### config.mk
export PLATFORM = asap7
export DESIGN_NAME = gray_pos_tracker
export DESIGN_NICKNAME = d
export VERILOG_FILES = /design/src/rtl/gray_pos_tracker.sv
export SDC_FILE = /design/constraint.sdc
export NUM_CORES = 1
export LEC_CHECK = 0
export ABC_AREA = 1
export BUFFER_PORTS_ARGS = -buffer_cell BUFx2_ASAP7_75t_R
export CAP_MARGIN = 0
export CORE_MARGIN = 2.5
export CORE_UTILIZATION = 50
export CORNER = TC
export DETAILED_ROUTE_END_ITERATION = 8
export MAX_ROUTING_LAYER = M5
export PLACE_DENSITY = 0.83
export SLEW_MARGIN = 30
export SYNTH_ARGS = -nofsm -noshare
export SYNTH_HDL_FRONTEND = slang
export SYNTH_SLANG_ARGS = --single-unit
### constraint.sdc
# times in ps, capacitances in fF
create_clock -name clk -period 680 [get_ports clk]
set_clock_uncertainty 15 [all_clocks]
set_input_delay 68 -clock clk [delete_from_list [all_inputs] [get_ports clk]]
set_output_delay 68 -clock clk [all_outputs]
set_load 1 [all_outputs]
### src/rtl/gray_pos_tracker.sv
// Gray-coded position tracker: synchronise, debounce, Gray->binary, step/wrap/fault sequencing.
// Optional macro GRAY_SYNC_EN adds a 2-flop synchroniser ahead of the sample register.
module gray_pos_tracker #(
    parameter int unsigned WIDTH         = 4,
    parameter int unsigned STABLE_CYCLES = 2
) (
    input  logic             clk,
    input  logic             rst_n,
    input  logic             en,
    input  logic [WIDTH-1:0] gray_in,
    input  logic             clear_err,
    output logic [WIDTH-1:0] pos_bin,
    output logic             pos_valid,
    output logic             dir,
    output logic             step_pulse,
    output logic [7:0]       wrap_cnt,
    output logic             err
);

    localparam int unsigned      CNT_W   = $clog2(STABLE_CYCLES + 1);
    localparam logic [CNT_W-1:0] CNT_MAX = CNT_W'(STABLE_CYCLES);
    localparam logic [CNT_W-1:0] CNT_ACC = CNT_W'(STABLE_CYCLES - 1);
    localparam logic [WIDTH-1:0] ONES    = '1;

    typedef enum logic [1:0] {
        S_IDLE    = 2'd0,
        S_ACQUIRE = 2'd1,
        S_TRACK   = 2'd2,
        S_FAULT   = 2'd3
    } state_t;

    state_t           state;
    logic [WIDTH-1:0] g_d;
    logic [WIDTH-1:0] g_q;
    logic [WIDTH-1:0] b;
    logic [WIDTH-1:0] d;
    logic [CNT_W-1:0] cnt;
    logic             cnt_clr;
    logic             acc_hold;
    logic             accept;

`ifdef GRAY_SYNC_EN
    logic [WIDTH-1:0] sync_1;
    logic [WIDTH-1:0] sync_2;

    // Two-flop synchroniser for an input asynchronous to clk
    always_ff @(posedge clk or negedge rst_n) begin
        if (!rst_n) begin
            sync_1 <= '0;
            sync_2 <= '0;
        end else begin
            sync_1 <= gray_in;
            sync_2 <= sync_1;
        end
    end
    assign g_d = sync_2;
`else
    assign g_d = gray_in;
`endif

    always_ff @(posedge clk or negedge rst_n) begin
        if (!rst_n) g_q <= '0;
        else        g_q <= g_d;
    end

    // Prefix-XOR Gray to binary: b[i] is the XOR of g_q[WIDTH-1:i]
    always_comb begin
        b = '0;
        for (int i = 0; i < WIDTH; i++) begin
            b[i] = ^(g_q >> i);
        end
    end

    assign d = b - pos_bin;

    // A pending acceptance is held off one cycle if a step strobe is still high
    assign acc_hold = (cnt == CNT_ACC) && step_pulse;
    assign accept   = (cnt == CNT_ACC) && !step_pulse;
    assign cnt_clr  = !en || (state == S_IDLE) || (state == S_FAULT);

    // Stability counter: cycles the current g_q code has been held, saturating
    always_ff @(posedge clk or negedge rst_n) begin
        if (!rst_n) begin
            cnt <= '0;
        end else if (cnt_clr || (g_d != g_q)) begin
            cnt <= '0;
        end else if ((cnt != CNT_MAX) && !acc_hold) begin
            cnt <= cnt + CNT_W'(1);
        end
    end

    always_ff @(posedge clk or negedge rst_n) begin
        if (!rst_n) begin
            state      <= S_IDLE;
            pos_bin    <= '0;
            pos_valid  <= 1'b0;
            dir        <= 1'b0;
            step_pulse <= 1'b0;
            wrap_cnt   <= 8'd0;
            err        <= 1'b0;
        end else begin
            step_pulse <= 1'b0;
            if (!en) begin
                state     <= S_IDLE;
                pos_valid <= 1'b0;
                if ((state == S_FAULT) && clear_err) err <= 1'b0;
            end else begin
                case (state)
                    S_IDLE: state <= S_ACQUIRE;
                    S_ACQUIRE: begin
                        if (accept) begin
                            pos_bin   <= b;
                            pos_valid <= 1'b1;
                            state     <= S_TRACK;
                        end
                    end
                    S_TRACK: begin
                        if (accept) begin
                            if (d == WIDTH'(1)) begin
                                pos_bin    <= b;
                                dir        <= 1'b1;
                                step_pulse <= 1'b1;
                                if (pos_bin == ONES) wrap_cnt <= wrap_cnt + 8'd1;
                            end else if (d == ONES) begin
                                pos_bin    <= b;
                                dir        <= 1'b0;
                                step_pulse <= 1'b1;
                                if (pos_bin == '0) wrap_cnt <= wrap_cnt - 8'd1;
                            end else if (d != '0) begin
                                // Multi-step jump: keep last good position, flag fault
                                err       <= 1'b1;
                                pos_valid <= 1'b0;
                                state     <= S_FAULT;
                            end
                        end
                    end
                    S_FAULT: begin
                        if (clear_err) begin
                            err   <= 1'b0;
                            state <= S_ACQUIRE;
                        end
                    end
                    default: state <= S_IDLE;
                endcase
            end
        end
    end

endmodule
==> impl_metrics.ini, run 1 <==
[run_status]
run_status = finished, final reports clean

[route]
ant_nets = 0
drt-total-wl_um = 523
drc = 0
avgRoutedWirePerCell_um = 1.57
vias = 1950
drt_iter0_drc = 42
viasPerCell = 5.84
drt-pass1-iter-count = 2

[die]
core_um2 = 55.9
die-area_um2 = 162
die_h_um = 12.7
boundaryPins = 24
rows = 27
initial_utilization_pct = 53.5
die_w_um = 12.7

[timing]
worst_slew_pin_slew_ps = 121
setup_viol = 0
fin_crit_sh_pct = 89.5
layout_setup_ws_ps = 71.5
rsz0062_at_grt = false
finalSetupTns_ps = 0
whs_ps = 7.01
finalCriticalPeriod_ps = 608
max_clock_freq_ghz = 1.64
slew_viol_final = 0
hold_viol = 0
max-slew-margin-rel_pct = 62.2

[layout]
final_cells = 334
diodes = 0
n_fill_cell = 323
register_area_um2 = 9.10
multi_input_area_um2 = 18.1
area_delta_synth_final_pct = 12.9
layout.nets = 291
finish.utilization_pct = 60.4
layout-drive-gt1-share_pct = 25.7

[clock_network]
cts_setup_buffers = 0
cts.sinks = 24
cts_buffer_depth = 2
clkLatencyLatePin_ps = 51
root_buffer = BUFx2
cts_buffers = 3
clk_pin_slew_ps = 45
htree_num_levels = 1
cts_tree = built

[yosys]
synth_area_leaders = DFFASRHQNx1 30%, XOR2x2 9.1%, NOR2x1 8.5%
yosys_warnings = 1
synth-seq-area-share_pct = 30.4
synth_top_area_share_pct = 30.4
syn_avg_cell_area_um2 = 0.127
ys_types = 27
synthesis.area_um2 = 29.9
synth_ff_type = DFFASRHQNx1
synthArstFlopShare_pct = 100
synth_top_area_cell = DFFASRHQNx1
yosysMostFrequentCell = INVx1
ys_seq_elements = 24
syn-instance-count = 236
yosys-top-cells-count = 36 x INVx1, 29 x NOR2x1, 24 x DFFASRHQNx1, 20 x NAND2x1

[grt]
grt_pass1_vias = 1958
grt_max_degree = 25
grt.overflow.total = 0
grt.total_usage_pct = 5.33
grt_pass1_wl_um = 897

[placement]
hpwlAfterDp_um = 429
dpl_worst_slack_ps = 80.7
port_buffers = 23
dp.cells = 326
gp_congestion = 0.582

[worst_setup_path]
path_common_cell = INVx1
endpoint_kind = register
max_stage_delay_ps = 96
cp.required_ps = 698
ff2ff_path_depth = 11
cp_cell_sequence = XOR2x2, NAND2x1, NAND2x2, FAx1, NOR2x2, INVx1, NOR2x1, OR3x1, AOI21x1, INVx1, OAI21x1
crit_path_start_kind = register
worstPathMaxFanout = 13
worstSetupPathType = register to register
crit_slowest_cell = DFFASRHQNx1
worstPathArrival_ps = 627

[pwr]
p_leak_nw = 24.7
cellPowerDensity_nw_per_um2 = 6180
ir_drop_mv = 1.61

[run]
maxCapViolCount = 0

[worst_hold_path]
worstHoldPathType = input pin to async pin
-- per-stage QoR --
| step | power [mW] | area (um^2) |
|---|---|---|
| after CTS | 0.210 | 33.8 |
| after global routing | 0.219 | 33.8 |
| after detailed placement | 0.191 | 33.2 |
| after floorplan | 0.176 | 30.9 |
| after global placement | 0.189 | 33.2 |
| final | 0.208 | 33.8 |
-- worst max-delay path, delay by kind of cell (launching register included) --
kind	cells	cell delay, ps
xor+xnor	1	58
fa+ha+maj	1	79
flops	1	96
buf+inv	2	85
simple gates	5	174
compound gates	2	80
-- kinds of logic after synthesis --
family | share of synthesized area (%)
buffers and inverters | 8.98
flip-flops | 30.4
other | 0.146
adder cells (fa/ha/maj) | 1.37
XOR/XNOR | 11.8
AND/OR/NAND/NOR | 27.4
AO/OA/AOI/OAI | 19.9
-- sequential cells by signal (all words and copies together) (netlist names) --
signal / cells
cnt: 2
step_pulse: 1
g_q: 4
pos_valid: 1
err: 1
state: 2
wrap_cnt: 8
pos_bin: 4
dir: 1
-- worst paths after layout --
path	from	endpoint	slack [ps]
setup reg to reg	g_q[3]	wrap_cnt[6]	72
hold / removal	rst_n	wrap_cnt[7]	7
min in group clk	gray_in[2]	g_q[2]	14
hold reg to reg	pos_valid	pos_valid	50
max in group asynchronous	rst_n	step_pulse	613
setup / recovery	g_q[3]	wrap_cnt[6]	72
-- power by group --
group | internal, mW | leakage, nW | switching, mW | total, mW
Sequential | 0.0420 | 4.13 | 0.00937 | 0.0514
Combinational | 0.0554 | 20.3 | 0.0827 | 0.138
Clock | 0.00524 | 0.281 | 0.0138 | 0.0190
-- routing by layer --
metal	track usage [%]	up-vias	wire length, um
M7	-	-	0
M6	-	0	0
M5	1.46	0	20
M4	0.778	19	25
M3	8.52	64	260
M2	8.94	1062	216
M1	-	805	-
-- final cells by class --
class,count,area share (%)
clock inverter,1,0.216
clock buffer,3,0.648
multi-input combinational,163,53.5
tie,24,3.11
tap,54,4.67
inverter,38,5.05
timing repair buffer,27,5.83
sequential,24,27.0
-- placed cells by master (no fill, tap or decap), drive strengths merged --
cell        n
BUF        30
AO21       17
TIEHI      24
OA211       2
OR4         1
XNOR2       5
AND2        4
OAI21      17
DFFASRHQN  24
INV        39
AOI21      13
NAND2      23
AND3        7
FA          2
XOR2       17
OR3         8
AND5        1
NOR2       30
NAND3       8
OA21        7
NOR3        1
-- what timing repair did --
action                                 CTS  global route
gates resized for setup                  0             0
hold buffers                             4             0
endpoints found under the hold margin    4             0
No activity file was read; power rests on OpenSTA's default activity.
==> inputs of run 2 (changes only) <==
==> constraint.sdc (replaced) <==
# times in ps, capacitances in fF
create_clock -name clk -period 710 [get_ports clk]
set_clock_uncertainty 15 [all_clocks]
set_input_delay 71 -clock clk [delete_from_list [all_inputs] [get_ports clk]]
set_output_delay 71 -clock clk [all_outputs]
set_load 1 [all_outputs]
==> run 2 against run 1 <==
Worst setup slack better by 34 ps. Non-clock buffer count unchanged. Register-to-register slack gained 34 ps. First-iteration DRC count grew 12%. Final cell count unchanged. Cell area grew 0.30%. Flip-flop and latch count is the same. Sequential power down 4.1%. Die area is the same. Worst hold slack gained 6.4 ps. Highest routed layer unchanged.
==> impl_metrics.ini, run 2 (same netlist as run 1, synthesis figures left out) <==
[die]
boundaryPins = 24
die-area_um2 = 162
die_h_um = 12.7
die_w_um = 12.7
initial_utilization_pct = 53.5
rows = 27
core_um2 = 55.9

[worst_setup_path]
worstPathMaxFanout = 13
endpoint_kind = register
cp.required_ps = 726
worstSetupPathType = register to register
crit_path_start_kind = register
worstPathArrival_ps = 621
r2r_setup_slack_ps = 105

[grt]
grt.overflow.total = 0
grt_pass1_wl_um = 856
grt.total_usage_pct = 5.12
grt_pass1_vias = 1835
grt_max_degree = 25

[placement]
gp_congestion = 0.572
port_buffers = 23
dp.cells = 326
place_area_um2 = 33.2
hpwlAfterDp_um = 418

[layout]
regMostFlops = wrap_cnt
final_cell_mix = 36 x INVx1, 30 x BUFx2, 29 x NOR2x1, 24 x DFFASRHQNx1, 24 x TIEHIx1
diodes = 0
layout-drive-gt1-share_pct = 25.7
fin_area_um2 = 33.9
top_regs = wrap_cnt: 8 flops, g_q: 4 flops, pos_bin: 4 flops
area_delta_synth_final_pct = 13.3
layout.nets = 291
final_cells = 334
n_fill_cell = 324
largest_reg_flops = 8
final_common_cell = INVx1
finish.utilization_pct = 60.6

[clock_network]
cts_buffers = 3
clkLatencyLatePin_ps = 50
cts_tree = built
htree_num_levels = 1
cts.sinks = 24
clk_pin_slew_ps = 42
root_buffer = BUFx2
cts_buffer_depth = 2

[worst_hold_path]
worstHoldPathType = input pin to async pin

[timing]
setup_viol = 0
finalSetupTns_ps = 0
max-slew-margin-rel_pct = 63.2
slew_viol_final = 0
rsz0062_at_grt = false
max_clock_freq_ghz = 1.65
hold_viol = 0
fin_crit_sh_pct = 85.1
finalCriticalPeriod_ps = 605
worst_slew_pin_slew_ps = 118

[route]
drc = 0
drt-total-wl_um = 509
ant_nets = 0
route.m3.wl_um = 262
viasPerCell = 5.91
avgRoutedWirePerCell_um = 1.52
drt_iter0_drc = 47
drt-m2-wl_um = 197
vias = 1975
m4_length_um = 33
drt-pass1-iter-count = 5

[pwr]
ir_drop_mv = 1.67
cellPowerDensity_nw_per_um2 = 5990
p_leak_nw = 24.9

[run]
maxCapViolCount = 0

[run_status]
run_status = finished, final reports clean
-- run 2: path summary, 6_finish.rpt --
| kind | start | to | cells after the start |
|---|---|---|---|
| setup / recovery | g_q[3] | wrap_cnt[6] | 11 |
| hold / removal | rst_n | wrap_cnt[7] | 1 |
| setup reg to reg | g_q[3] | wrap_cnt[6] | 11 |
| hold reg to reg | pos_valid | pos_valid | 3 |
| max in group asynchronous | rst_n | pos_bin[2] | 1 |
| min in group clk | gray_in[2] | g_q[2] | 2 |
-- run 2: power by group --
part / switching, mW / internal [mW]
registers: 0.00902 / 0.0402
logic: 0.0788 / 0.0531
clock network: 0.0124 / 0.00911
total: 0.100 / 0.102
-- run 2: area by class of cell --
cell class / instances / area [um^2] / area share (%)
multi-input combinational: 163 / 18.1 / 53.4
sequential: 24 / 9.10 / 26.9
timing repair buffer: 27 / 1.97 / 5.81
inverter: 38 / 1.71 / 5.04
tap: 54 / 1.57 / 4.65
tie: 24 / 1.05 / 3.10
clock buffer: 4 / 0.394 / 1.16
-- run 2: per-layer routing --
metal / vias to the layer above / GRT usage (%) / share of wire (%)
M5: 0 / 1.31 / 2.9
M4: 21 / 0.875 / 6.5
M7: - / - / 0
M1: 805 / - / -
M3: 71 / 7.88 / 51
M6: 0 / - / 0
M2: 1078 / 8.93 / 39
-- run 2: per-stage QoR --
step / worst slack, ps / total power, mW / hold WS, ps
global placement: 124 / 0.181 / 51.5
detailed placement: 108 / 0.183 / 52.3
global route: 82.7 / 0.213 / 12.5
CTS: 106 / 0.204 / 0.221
floorplan: 169 / 0.169 / 34.8
finish: 105 / 0.203 / 13.5
-- run 2: what timing repair did --
| item | in CTS | in global routing |
|---|---|---|
| resized for setup | 0 | 0 |
| hold buffers | 0 | 4 |
| setup buffers | 0 | 0 |
| endpoints found under the hold margin | 0 | 4 |
-- run 2: worst max-delay path: stages (launching register included) --
cell         delay [ps]
DFFASRHQNx1          95
XOR2x2               58
NAND2x1              22
NAND2x2              21
FAx1                 77
NOR2x2               43
INVx1                43
NOR2x1               46
OR3x1                41
AOI21x1              58
INVx1                41
OAI21x1              20
